### config.mk
export PLATFORM = asap7
export DESIGN_NAME = mem_stage_access_unit
export DESIGN_NICKNAME = d
export VERILOG_FILES = /design/src/rtl/mips_mem_pkg.sv /design/src/rtl/mem_wb_register.sv /design/src/rtl/mem_stage_access_unit.sv
export SDC_FILE = /design/constraint.sdc
export NUM_CORES = 1
export LEC_CHECK = 0
export ABC_AREA = 1
export ABC_CLOCK_PERIOD_IN_PS = 448
export BUFFER_PORTS_ARGS = -buffer_cell BUFx4_ASAP7_75t_R
export CAP_MARGIN = 20
export CORE_ASPECT_RATIO = 0.7
export CORE_MARGIN = 1
export CORE_UTILIZATION = 50
export CORNER = BC
export CTS_CLUSTER_DIAMETER = 15
export CTS_CLUSTER_SIZE = 30
export DETAILED_ROUTE_END_ITERATION = 6
export PLACE_DENSITY = 0.89
export SYNTH_ARGS = -nofsm -noshare
export SYNTH_HDL_FRONTEND = slang
export SYNTH_SLANG_ARGS = --single-unit
### constraint.sdc
# times in ps, capacitances in fF
create_clock -name clk -period 448 [get_ports clk]
set_input_delay 44.8 -clock clk [delete_from_list [all_inputs] [get_ports clk]]
set_output_delay 44.8 -clock clk [all_outputs]
set_load 1 [all_outputs]
### src/rtl/mips_mem_pkg.sv
// Shared types and constants for the MEM-stage access unit and its MEM/WB register.
package mips_mem_pkg;

    typedef enum logic [1:0] {
        IDLE = 2'd0,
        BUSY = 2'd1,
        DONE = 2'd2
    } mem_state_t;

    localparam int DEF_DATA_W  = 32;
    localparam int DEF_REG_W   = 5;
    localparam int DEF_TIMEOUT = 255;

    localparam logic [1:0] WORD_ALIGN_MASK = 2'b11;

    // Counter must be able to hold TIMEOUT itself.
    function automatic int cnt_width(input int timeout);
        return $clog2(timeout + 1);
    endfunction

    localparam int DEF_CNT_W = cnt_width(DEF_TIMEOUT);

endpackage

### src/rtl/mem_wb_register.sv
// MEM/WB pipeline register with load enable and bubble insertion (bubble clears reg_write only).
module mem_wb_register
    import mips_mem_pkg::*;
#(
    parameter int DATA_W = DEF_DATA_W,
    parameter int REG_W  = DEF_REG_W
) (
    input  logic              clk,
    input  logic              reset,
    input  logic              load_en,
    input  logic              bubble,
    input  logic [DATA_W-1:0] new_write_data,
    input  logic [REG_W-1:0]  new_write_reg,
    input  logic              new_reg_write,
    input  logic              new_mem_to_reg,
    output logic [DATA_W-1:0] write_data,
    output logic [REG_W-1:0]  write_reg,
    output logic              reg_write,
    output logic              mem_to_reg
);

    always_ff @(posedge clk or negedge reset) begin
        if (!reset) begin
            write_data <= '0;
            write_reg  <= '0;
            reg_write  <= 1'b0;
            mem_to_reg <= 1'b0;
        end else if (bubble) begin
            reg_write <= 1'b0;
        end else if (load_en) begin
            write_data <= new_write_data;
            write_reg  <= new_write_reg;
            reg_write  <= new_reg_write;
            mem_to_reg <= new_mem_to_reg;
        end
    end

endmodule

### src/rtl/mem_stage_access_unit.sv
// MEM stage: runs the data-memory req/ack transaction for EX/MEM and feeds MEM/WB.
module mem_stage_access_unit
    import mips_mem_pkg::*;
#(
    parameter int DATA_W  = DEF_DATA_W,
    parameter int REG_W   = DEF_REG_W,
    parameter int TIMEOUT = DEF_TIMEOUT
) (
    input  logic              clk,
    input  logic              reset,
    input  logic [DATA_W-1:0] exmem_pc,
    input  logic [DATA_W-1:0] exmem_alu_result,
    input  logic [DATA_W-1:0] exmem_read_data2,
    input  logic [REG_W-1:0]  exmem_write_reg,
    input  logic              exmem_jal,
    input  logic              exmem_mem_read,
    input  logic              exmem_mem_to_reg,
    input  logic              exmem_mem_write,
    input  logic              exmem_reg_write,
    output logic              dmem_req,
    output logic              dmem_we,
    output logic [DATA_W-1:0] dmem_addr,
    output logic [DATA_W-1:0] dmem_wdata,
    input  logic              dmem_ack,
    input  logic [DATA_W-1:0] dmem_rdata,
    output logic              mem_stall,
    output logic [DATA_W-1:0] memwb_write_data,
    output logic [REG_W-1:0]  memwb_write_reg,
    output logic              memwb_reg_write,
    output logic              memwb_mem_to_reg,
    output logic              misalign_err,
    output logic              bus_err
);

    localparam int                CNT_W     = cnt_width(TIMEOUT);
    localparam logic [CNT_W-1:0]  CNT_LAST  = CNT_W'(TIMEOUT - 1);
    localparam logic [DATA_W-1:0] ADDR_MASK = ~(DATA_W'(WORD_ALIGN_MASK));

    mem_state_t        state, state_next;
    logic [CNT_W-1:0]  cnt;
    logic              abort;
    logic [DATA_W-1:0] rdata_q;

    logic access, aligned;
    logic stall_c, start, misalign, ack_hit, timeout_hit, finish;
    logic [DATA_W-1:0] wb_data;
    logic              wb_reg_write;

    assign access  = exmem_mem_read | exmem_mem_write;
    assign aligned = (exmem_alu_result[1:0] & WORD_ALIGN_MASK) == 2'b00;

    always_ff @(posedge clk or negedge reset) begin
        if (!reset) state <= IDLE;
        else        state <= state_next;
    end

    always_comb begin
        state_next  = state;
        stall_c     = 1'b0;
        start       = 1'b0;
        misalign    = 1'b0;
        ack_hit     = 1'b0;
        timeout_hit = 1'b0;
        finish      = 1'b0;
        case (state)
            IDLE: begin
                if (access && aligned) begin
                    stall_c    = 1'b1;
                    start      = 1'b1;
                    state_next = BUSY;
                end else if (access) begin
                    misalign = 1'b1;
                end
            end
            BUSY: begin
                stall_c = 1'b1;
                // ack takes priority over a coincident timeout
                if (dmem_ack) begin
                    ack_hit    = 1'b1;
                    state_next = DONE;
                end else if (cnt == CNT_LAST) begin
                    timeout_hit = 1'b1;
                    state_next  = DONE;
                end
            end
            DONE: begin
                finish     = 1'b1;
                state_next = IDLE;
            end
            default: state_next = IDLE;
        endcase
    end

    // Gated by reset so every output reads 0 while reset is held.
    assign mem_stall = reset & stall_c;

    always_ff @(posedge clk or negedge reset) begin
        if (!reset) begin
            cnt          <= '0;
            abort        <= 1'b0;
            rdata_q      <= '0;
            dmem_req     <= 1'b0;
            dmem_we      <= 1'b0;
            dmem_addr    <= '0;
            dmem_wdata   <= '0;
            misalign_err <= 1'b0;
            bus_err      <= 1'b0;
        end else begin
            misalign_err <= misalign;
            bus_err      <= finish & abort;
            if (start) begin
                dmem_req   <= 1'b1;
                dmem_we    <= exmem_mem_write;
                dmem_addr  <= exmem_alu_result & ADDR_MASK;
                dmem_wdata <= exmem_read_data2;
                abort      <= 1'b0;
                cnt        <= '0;
            end
            if (state == BUSY) cnt <= cnt + 1'b1;
            if (ack_hit) begin
                dmem_req <= 1'b0;
                rdata_q  <= dmem_rdata;
            end
            if (timeout_hit) begin
                dmem_req <= 1'b0;
                abort    <= 1'b1;
            end
            if (finish) begin
                cnt   <= '0;
                abort <= 1'b0;
            end
        end
    end

    assign wb_data      = exmem_jal ? exmem_pc : (exmem_mem_to_reg ? rdata_q : exmem_alu_result);
    assign wb_reg_write = exmem_reg_write & ~(misalign | (finish & abort));

    mem_wb_register #(
        .DATA_W(DATA_W),
        .REG_W (REG_W)
    ) u_mem_wb (
        .clk           (clk),
        .reset         (reset),
        .load_en       (~stall_c),
        .bubble        (stall_c),
        .new_write_data(wb_data),
        .new_write_reg (exmem_write_reg),
        .new_reg_write (wb_reg_write),
        .new_mem_to_reg(exmem_mem_to_reg),
        .write_data    (memwb_write_data),
        .write_reg     (memwb_write_reg),
        .reg_write     (memwb_reg_write),
        .mem_to_reg    (memwb_mem_to_reg)
    );

endmodule

==> metrics.csv, run 1 <==
metric,value,unit
status,"finished, final reports clean",
critical path cell sequence,NAND2x1 -> NOR2x2 -> NAND2x2 -> AO21x1,
Worst Path Arrival,320,ps
Core Rows,45,
core area,213,um^2
area grow syn2layout,35.0,%
number of port buffers,246,
Leakage,68.5,nW
M2 Wirelength,877,um
GRT Util Overall,0.109,
"antenna viol nets, final",0,
Ys Warns,1,
Clock Sinks,148,
CP max FO,66,
Max IR drop VDD,3.94,mV
Final min period,273,ps
Hold WS,3.46,ps
Inst Count DP,1213,
share of post-route cells with drive strength above 1,0.281,
Max Clk Rate,3660,MHz
max-cap violation count,0,
die area,279,um^2
"Power, Total",1.95,mW
PwrDens,13400,mW/mm^2
worst relative slew slack,0.178,
I/O pin count,249,
Tightest Pin Transition,263,ps
nets@finish,1320,
Sum Neg Setup Slack,0,ps
skew final,4.87,ps
share of flip-flops with an asynchronous set or reset,1.00,
"Slowest-stage cell, CP",NAND2x2,
grt ovf,0,
post_cts resized,0,
ys flop type,DFFASRHQNx1,
CP endpoint kind,register,
Root Driver,BUFx4,
"Seq/Total Area, Yosys",0.521,
vias in the first global route,7807,
ant diodes,0,
Die H,14.3,um
TritonCTS clock tree,done,
Die W,19.5,um
pin count of the biggest net entering global routing,131,
DR WL M4,394,um
worst hold-check path type,primary input to register,
Post-Syn Area,108,um^2
Post-CTS Setup Bufs,0,
critical path class,register to register,
Final Cycle Share,0.609,
wire per inst,1.93,um
CP peak stage delay,81,ps
total CTS buffers,17,
RSZ-0062 raised after global routing,no,
M3 Wirelength,1080,um
Netlist cell types,27,
cells after synthesis,776,
max-slew violations,0,
HPWL after DPL,1790,um
"Hold Vio Cnt, Final",0,
total wire length,2480,um
H-tree levels,4,
first-pass GRT wire length,3910,um
clock slew at reported path FFs,12,ps
# DRC,0,
# setup viols final,0,
1st-iter DRT viols,153,
clk buf depth,2,
hold_buf cts,29,
Top Registers,"dmem_wdata: 32 flops, rdata_q: 32 flops, u_mem_wb.write_data: 32 flops",
"Largest delay share family, worst path",simple AND/OR/NAND/NOR gates,
crit start category,register,
worst endpoint required time,495,ps
routed vias/inst,6.46,
worst-skew pair later-pin latency,63,ps
Non-Filler Instances,1282,
count of state elements after synthesis,148,
syn avg cell area,0.139,um^2
Buf/Inv on CP,0,
1st-pass router iterations,4,
Initial Util,0.507,
GP Congestion,0.557,
total number of vias,8279,
cell usage after synthesis (2+ instances only):
cell type	number	share of area
NAND2x1	13	0.011
AND4x1	3	0.0028
XOR2x2	2	0.0030
AND2x2	2	0.0016
AND3x1	65	0.053
DFFASRHQNx1	148	0.52
AOI21x1	36	0.039
OAI21x1	5	0.0054
BUFx6f	4	0.0054
NOR2x1	149	0.12
BUFx3	3	0.0024
INVx1	118	0.048
BUFx2	42	0.028
AO21x1	168	0.14
OA21x2	2	0.0019
BUFx12f	2	0.0049
OAI22x1	4	0.0054
cell type report:
type,instances,area [um^2]
inverters,120,5.32
tie cells,150,6.56
multi-input cells,454,41.9
fillers,1096,67.1
repair buffers,288,28.3
well taps,90,2.62
clock inverters,11,0.933
clock buffers,21,3.76
flip-flops and latches,148,56.1
metal layers:
| metal | vias to the layer above | global-route usage | part of all wire |
|---|---|---|---|
| M1 | 3115 | - | - |
| M2 | 4320 | 0.250 | 0.35 |
| M3 | 700 | 0.195 | 0.44 |
| M4 | 144 | 0.0581 | 0.16 |
| M5 | 0 | 0.0395 | 0.049 |
| M6 | 0 | 0 | 0 |
| M7 | - | 0 | 0 |
layout by cell type (no fill, tap or decap), types with 5 or more instances in the layout:
| cell type | count |
|---|---|
| BUFx4 | 247 |
| AO21x1 | 168 |
| DFFASRHQNx1 | 148 |
| TIEHIx1 | 148 |
| NOR2x1 | 147 |
| INVx1 | 117 |
| AND3x1 | 64 |
| BUFx2 | 40 |
| AOI21x1 | 36 |
| BUFx10 | 16 |
| NAND2x1 | 12 |
| INVx3 | 6 |
| OAI21x1 | 5 |
report_power, final:
part           total [mW]  switching, mW  internal [mW]
clock network       0.449          0.206          0.243
registers           0.762         0.0802          0.681
logic               0.738          0.335          0.403
logic make-up (layout without fill, tap and decap cells):
logic type	count (synthesis)	count (layout)	synth area share
AND/OR/NAND/NOR	235	235	0.193
buffers and inverters	172	440	0.0915
other	2	150	0.000812
XOR/XNOR	3	3	0.00446
flip-flops	148	148	0.521
AO/OA/AOI/OAI	216	216	0.190
path summary, 6_finish.rpt:
path                                start                      end  slack (ps)  cells after the start
min in group asynchronous           reset  u_mem_wb.write_data[17]          19                      3
setup reg to reg                 state[1]             dmem_addr[7]         175                      4
setup / recovery                 state[1]             dmem_addr[7]         175                      4
max in group asynchronous           reset           dmem_wdata[20]         336                      3
hold reg to reg                     abort                  bus_err          43                      1
hold / removal             dmem_rdata[16]              rdata_q[16]           3                      2
metrics by stage:
stage	area (um^2)	setup slack, ps	utilization
floorplan	114	250	-
global placement	138	194	0.650
detailed placement	138	192	0.650
CTS	145	177	0.682
global route	146	167	0.685
finish	146	175	0.685
No activity file was read; power rests on OpenSTA's default activity.
==> run 2, diff against run 1 <==
--- a/config.mk
+++ b/config.mk
@@ -5,8 +5,8 @@
 export SDC_FILE = /design/constraint.sdc
 export NUM_CORES = 1
 export LEC_CHECK = 0
-export ABC_AREA = 1
-export ABC_CLOCK_PERIOD_IN_PS = 448
+export ABC_AREA = 0
+export ABC_CLOCK_PERIOD_IN_PS = 270
 export BUFFER_PORTS_ARGS = -buffer_cell BUFx4_ASAP7_75t_R
 export CAP_MARGIN = 20
 export CORE_ASPECT_RATIO = 0.7
==> constraint.sdc (replaced) <==
# times in ps, capacitances in fF
create_clock -name clk -period 270 [get_ports clk]
set_input_delay 27 -clock clk [delete_from_list [all_inputs] [get_ports clk]]
set_output_delay 27 -clock clk [all_outputs]
set_load 1 [all_outputs]
==> metrics.csv, run 2 <==
metric,value,unit,change
I/O pin count,249,,unchanged
"antenna viol nets, final",0,,unchanged
total wire length,2820,um,was 2480 um
ant diodes,0,,unchanged
Max Clk Rate,4070,MHz,
pin count of the biggest net entering global routing,65,,was 131
Yosys top cell by area,DFFASRHQNx1,,unchanged
routed vias/inst,6.56,,was 6.46
area grow syn2layout,43.2,%,was 35.0%
CP endpoint kind,output pin,,was register
Filler Cell Count,939,,"was 1,096"
Final min period,246,ps,
share of post-route cells with drive strength above 1,0.503,,was 0.281
count of state elements after synthesis,148,,unchanged
TritonCTS clock tree,done,,unchanged
Post-Syn Area,111,um^2,was 108 um^2
"most common cell after layout, fill and taps aside",BUFx4,,unchanged
"Power, Total",3.03,mW,was 1.95 mW
GP Congestion,0.598,,was 0.557
critical path class,register to output pin,,was register to register
DR WL M4,417,um,was 394 um
post_cts resized,0,,unchanged
clk buf depth,2,,unchanged
Inst Count DP,1210,,"was 1,213"
1st-pass router iterations,4,,unchanged
busiest grt layer,M2,,unchanged
M3 Wirelength,1310,um,was 1080 um
max-cap violation count,0,,unchanged
Top Registers,"dmem_wdata: 32 flops, rdata_q: 32 flops, u_mem_wb.write_data: 32 flops",,unchanged
total number of vias,9123,,"was 8,279"
Leakage,82.3,nW,was 68.5 nW
# DRC,0,,unchanged
most frequent cells in the layout,"247 x BUFx4, 148 x DFFASRHQNx1, 148 x TIEHIx1, 145 x BUFx2, 114 x INVx1",,"was 247 x BUFx4, 168 x AO21x1, 148 x DFFASRHQNx1, 148 x TIEHIx1, 147 x NOR2x1"
sw power,935,uW,was 620 uW
Seq pwr share,0.375,,was 0.391
most frequent cells after synthesis,"148 x DFFASRHQNx1, 115 x INVx1, 96 x AND2x2",,"was 168 x AO21x1, 149 x NOR2x1, 148 x DFFASRHQNx1"
Non-Filler Instances,1390,,"was 1,282"
H-tree levels,4,,unchanged
max-slew violations,0,,unchanged
wire per inst,2.03,um,was 1.93 um
Sum Neg Setup Slack,0,ps,unchanged
Worst Path Arrival,219,ps,was 320 ps
Die H,14.5,um,was 14.3 um
total CTS buffers,17,,unchanged
"Seq/Total Area, Yosys",0.504,,was 0.521
worst endpoint required time,243,ps,was 495 ps
Root Driver,BUFx4,,unchanged
worst relative slew slack,0.486,,was 0.178
status,"finished, final reports clean",,unchanged
Internal,2.10,mW,was 1.33 mW
ys flop type,DFFASRHQNx1,,unchanged
Hold WS,4.42,ps,was 3.46 ps
switching part of the total,0.309,,was 0.318
first-pass GRT wire length,4380,um,was 3910 um
HPWL after DPL,1930,um,was 1790 um
M2 Wirelength,960,um,was 877 um
Clock Sinks,148,,unchanged
syn avg cell area,0.146,um^2,was 0.139 um^2
clock slew at reported path FFs,14,ps,was 12 ps
crit start category,register,,unchanged
skew final,4.54,ps,was 4.87 ps
Tightest Pin Transition,164,ps,was 263 ps
PwrDens,19000,mW/mm^2,"was 13,400 mW/mm^2"
M2 global-route usage,0.272,,was 0.250
M4 usage,0.0543,,was 0.0581
setup ws final,24.1,ps,was 175 ps
part of the power in combinational logic,0.355,,was 0.379
CP max FO,21,,was 66
Ys Warns,1,,unchanged
share of flip-flops with an asynchronous set or reset,1.00,,unchanged
number of port buffers,246,,unchanged
grt ovf,0,,unchanged
Initial Util,0.516,,was 0.507
vias in the first global route,8555,,"was 7,807"
Place WS,48.7,ps,was 192 ps
"Hold Vio Cnt, Final",0,,unchanged
worst-skew pair later-pin latency,64,ps,was 63 ps
core area,216,um^2,was 213 um^2
# setup viols final,0,,unchanged
"top cells by area, synth","DFFASRHQNx1 50%, AND2x2 7.5%, AO21x1 7.5%",,"was DFFASRHQNx1 52%, AO21x1 14%, NOR2x1 12%"
Die W,19.8,um,was 19.5 um
nets@finish,1428,,"was 1,320"
GRT Util Overall,0.121,,was 0.109
top-area cell type share of the netlist area,0.504,,was 0.521
cells after synthesis,765,,was 776
RSZ-0062 raised after global routing,no,,unchanged
Core Rows,45,,unchanged
area of the multi-input gates,45.0,um^2,was 41.9 um^2
Final Cycle Share,0.911,,
die area,287,um^2,was 279 um^2
Max IR drop VDD,7.59,mV,was 3.94 mV
worst hold-check path type,primary input to register,,unchanged
1st-iter DRT viols,171,,was 153
FF+latch area,56.1,um^2,unchanged
leading cell type by number of instances after synthesis,DFFASRHQNx1,,was AO21x1
routing usage on M3,0.231,,was 0.195
Clock power frac,0.270,,was 0.230
Netlist cell types,35,,was 27
[run 2: changes by cell type after synthesis, sizes merged, moves of 32 or more]
cell | before | now
AO21 | 168 | 106
OR2 | 0 | 33
AND2 | 2 | 96
NOR2 | 149 | 33
AOI21 | 36 | 4
[run 2: final cells by class]
class | instances | share of cell area
clock buffer | 19 | 0.0241
clock inverter | 13 | 0.0151
inverter | 118 | 0.0329
multi-input combinational | 444 | 0.282
sequential | 148 | 0.352
tap | 90 | 0.0165
tie | 150 | 0.0412
timing repair buffer | 408 | 0.236
[run 2: path summary, 6_finish.rpt]
kind	from	to	slack, ps	cells past startpoint
hold / removal	exmem_read_data2[9]	dmem_wdata[9]	4	4
setup / recovery	state[0]	mem_stall	24	5
hold reg to reg	dmem_req	dmem_req	40	1
setup reg to reg	state[0]	dmem_addr[7]	32	5
min in group asynchronous	reset	rdata_q[10]	5	3
max in group asynchronous	reset	u_mem_wb.write_data[18]	205	3
[run 2: per-layer routing]
metal | vias to the layer above | share of wire
M7 | - | 0
M5 | 0 | 0.048
M4 | 159 | 0.15
M2 | 4829 | 0.34
M3 | 810 | 0.46
M6 | 0 | 0
M1 | 3325 | -
[run 2: power groups by stage]
| stage | combinational, mW | sequential, mW | clock [mW] |
|---|---|---|---|
| 6_report | 1.08 | 1.14 | 0.819 |
| 5_1_grt | 1.12 | 1.14 | 0.849 |
| 4_1_cts | 1.07 | 1.14 | 0.822 |
| 3_5_place_dp | 1.02 | 1.15 | 0 |
| 3_3_place_gp | 1.01 | 1.15 | 0 |
| 2_1_floorplan | 0.643 | 1.13 | 0 |
[run 2: cell families (layout without fill, tap and decap cells)]
kind of cell	Yosys count	in the layout	synth area share
compound gates	187	188	0.196
xor+xnor	4	4	0.00602
buf+inv	172	558	0.0923
flops	148	148	0.504
other cells	2	150	0.000786
simple gates	252	252	0.201
[run 2: worst max-delay path, stage by stage, from the launching register on]
cell and delay (ps):
DFFASRHQNx1 55, INVx4 14, AO21x2 25, BUFx6f 19, AND3x1 18, BUFx4 18
[run 2: what timing repair did]
action	4_1_cts	5_1_grt
hold buffers	144	1
hold endpoints to repair	136	1
setup buffers	0	2
gates cloned	1	0
endpoints found under the setup margin	1	1
pin swaps	0	0
[run 2: metrics by stage]
stage               utilization  instance area [um^2]
floorplan                     -                   118
global placement          0.659                   142
detailed placement        0.659                   142
CTS                       0.737                   159
global route              0.738                   159
finish                    0.738                   159
==> run 3, diff against run 2 <==
--- a/config.mk
+++ b/config.mk
@@ -6,7 +6,7 @@
 export NUM_CORES = 1
 export LEC_CHECK = 0
 export ABC_AREA = 0
-export ABC_CLOCK_PERIOD_IN_PS = 270
+export ABC_CLOCK_PERIOD_IN_PS = 289
 export BUFFER_PORTS_ARGS = -buffer_cell BUFx4_ASAP7_75t_R
 export CAP_MARGIN = 20
 export CORE_ASPECT_RATIO = 0.7
==> constraint.sdc (replaced) <==
# times in ps, capacitances in fF
create_clock -name clk -period 289 [get_ports clk]
set_input_delay 28.9 -clock clk [delete_from_list [all_inputs] [get_ports clk]]
set_output_delay 28.9 -clock clk [all_outputs]
set_load 1 [all_outputs]
==> metrics.csv, run 3 (synthesis results as in run 2) <==
metric,value,unit,change
status,"finished, final reports clean",,unchanged
Top Registers,"dmem_wdata: 32 flops, rdata_q: 32 flops, u_mem_wb.write_data: 32 flops",,unchanged
CP peak stage delay,79,ps,was 55 ps
HPWL after DPL,1900,um,was 1930 um
GP Congestion,0.581,,was 0.598
Worst Path Arrival,246,ps,was 219 ps
Final min period,275,ps,
1st-pass router iterations,4,,unchanged
# setup viols final,0,,unchanged
M2 Wirelength,902,um,was 960 um
vias in the first global route,8501,,"was 8,555"
DR WL M4,400,um,was 417 um
number of port buffers,246,,unchanged
area grow syn2layout,42.1,%,was 43.2%
total wire length,2740,um,was 2820 um
max-slew violations,0,,unchanged
Root Driver,BUFx4,,unchanged
skew final,4.52,ps,was 4.54 ps
core area,216,um^2,unchanged
most frequent cells in the layout,"247 x BUFx4, 148 x DFFASRHQNx1, 148 x TIEHIx1, 145 x BUFx2, 114 x INVx1",,unchanged
clock slew at reported path FFs,13,ps,was 14 ps
M2 global-route usage,0.258,,was 0.272
routed vias/inst,6.41,,was 6.56
critical path cell sequence,INVx4 -> AO21x2 -> AND3x1 -> BUFx4,,was INVx4 -> AO21x2 -> BUFx6f -> AND3x1 -> BUFx4
Core Rows,45,,unchanged
wire per inst,1.98,um,was 2.03 um
Die H,14.5,um,unchanged
Max IR drop VDD,5.65,mV,was 7.59 mV
nets@finish,1422,,"was 1,428"
Post-CTS Setup Bufs,0,,unchanged
worst relative slew slack,0.0175,,was 0.486
Filler Cell Count,921,,was 939
"Largest delay share family, worst path",flip-flops,,unchanged
Crit Reg-Reg Startpoint,state[0],,unchanged
worst-skew pair later-pin latency,62,ps,was 64 ps
CP max FO,23,,was 21
Hold WS,3.75,ps,was 4.42 ps
pin count of the biggest net entering global routing,121,,was 65
Tightest Pin Transition,314,ps,was 164 ps
reg2reg setup slack,32,ps,about the same
M3 Wirelength,1290,um,was 1310 um
crit start category,register,,unchanged
total CTS buffers,17,,unchanged
H-tree levels,4,,unchanged
Die W,19.8,um,unchanged
Leakage,81.5,nW,was 82.3 nW
"antenna viol nets, final",0,,unchanged
max-cap violation count,0,,unchanged
Buf/Inv on CP,2,,was 3
first-pass GRT wire length,4310,um,was 4380 um
TritonCTS clock tree,done,,unchanged
clk buf depth,2,,unchanged
die area,287,um^2,unchanged
PwrDens,17800,mW/mm^2,"was 19,000 mW/mm^2"
share of post-route cells with drive strength above 1,0.502,,was 0.503
Clock Sinks,148,,unchanged
Non-Filler Instances,1384,,"was 1,390"
"most common cell after layout, fill and taps aside",BUFx4,,unchanged
Initial Util,0.516,,unchanged
grt ovf,0,,unchanged
HP Start,exmem_mem_to_reg,,was exmem_read_data2[9]
GRT Util Overall,0.118,,was 0.121
1st-iter DRT viols,211,,was 171
worst endpoint required time,260,ps,was 243 ps
M4 usage,0.0562,,was 0.0543
Inst Count DP,1207,,"was 1,210"
worst hold-check path type,primary input to register,,unchanged
Max Clk Rate,3640,MHz,
critical path class,register to output pin,,unchanged
CP endpoint kind,output pin,,unchanged
R2R depth,4,,was 5
I/O pin count,249,,unchanged
"Slowest-stage cell, CP",DFFASRHQNx1,,unchanged
Hold EP,u_mem_wb.mem_to_reg,,was dmem_wdata[9]
Sum Neg Setup Slack,0,ps,unchanged
busiest grt layer,M2,,unchanged
hold path depth,3,,was 4
total number of vias,8867,,"was 9,123"
ant diodes,0,,unchanged
routing usage on M3,0.228,,was 0.231
Final Cycle Share,0.951,,
r2r endpoint,u_mem_wb.write_reg[4],,was dmem_addr[7]
"Hold Vio Cnt, Final",0,,unchanged
RSZ-0062 raised after global routing,no,,unchanged
# DRC,0,,unchanged
[run 3: cell types whose count changed in the layout (fill, tap and decap cells not counted), moves of 2 or more]
cell	delta
BUFx6f	-4
INVx3	-2
INVx4	+2
INVx5	+2
[run 3: how the worst max path moves through the flow]
stage,depth (start not counted),startpoint,end,slack (ps)
floorplan,6,state[1],rdata_q[21],108
global placement,4,state[0],u_mem_wb.write_data[28],42
detailed placement,4,state[0],u_mem_wb.write_data[28],37
CTS,4,state[0],mem_stall,12
global route,4,state[0],mem_stall,2
finish,4,state[0],mem_stall,14
[run 3: routing by layer]
metal  up-vias  part of all wire
M3         741              0.47
M1        3309                 -
M7           -                 0
M6           0                 0
M2        4652              0.33
M5           2             0.052
M4         163              0.15
[run 3: report_power, final]
group / switching [mW] / total (mW) / internal [mW] / leakage (nW)
Clock: 0.351 / 0.759 / 0.407 / 4.72
Combinational: 0.401 / 0.994 / 0.592 / 59.6
Sequential: 0.112 / 1.06 / 0.953 / 17.2
Total: 0.865 / 2.82 / 1.95 / 81.5
[run 3: worst register-to-register path: cells and delay by family, from the launching register on]
kind	cells	stage delay, ps
AO/OA/AOI/OAI	2	84
AND/OR/NAND/NOR	1	64
buffers and inverters	1	17
flip-flops	1	79
[run 3: what timing repair did]
action,CTS,global route
hold buffers,144,1
endpoints found under the hold margin,135,4
gates resized for setup,0,0
[run 3: area by class of cell]
type,count,area (um^2),share of cell area
flip-flops and latches,148,56.1,0.355
multi-input cells,443,44.9,0.284
repair buffers,403,37.0,0.234
tie cells,150,6.56,0.0415
inverters,118,5.25,0.0332
clock buffers,19,3.83,0.0242
well taps,90,2.62,0.0166
clock inverters,13,1.97,0.0124
[run 3: through the flow]
| stage | setup WS (ps) | instance area [um^2] | total power [mW] | utilization |
|---|---|---|---|---|
| 3_3_place_gp | 41.7 | 142 | 2.01 | 0.657 |
| 5_1_grt | 1.78 | 158 | 2.90 | 0.733 |
| 4_1_cts | 12.1 | 158 | 2.82 | 0.732 |
| 3_5_place_dp | 37.4 | 142 | 2.02 | 0.657 |
| 2_1_floorplan | 108 | 118 | 1.66 | - |
| 6_report | 14.2 | 158 | 2.82 | 0.733 |
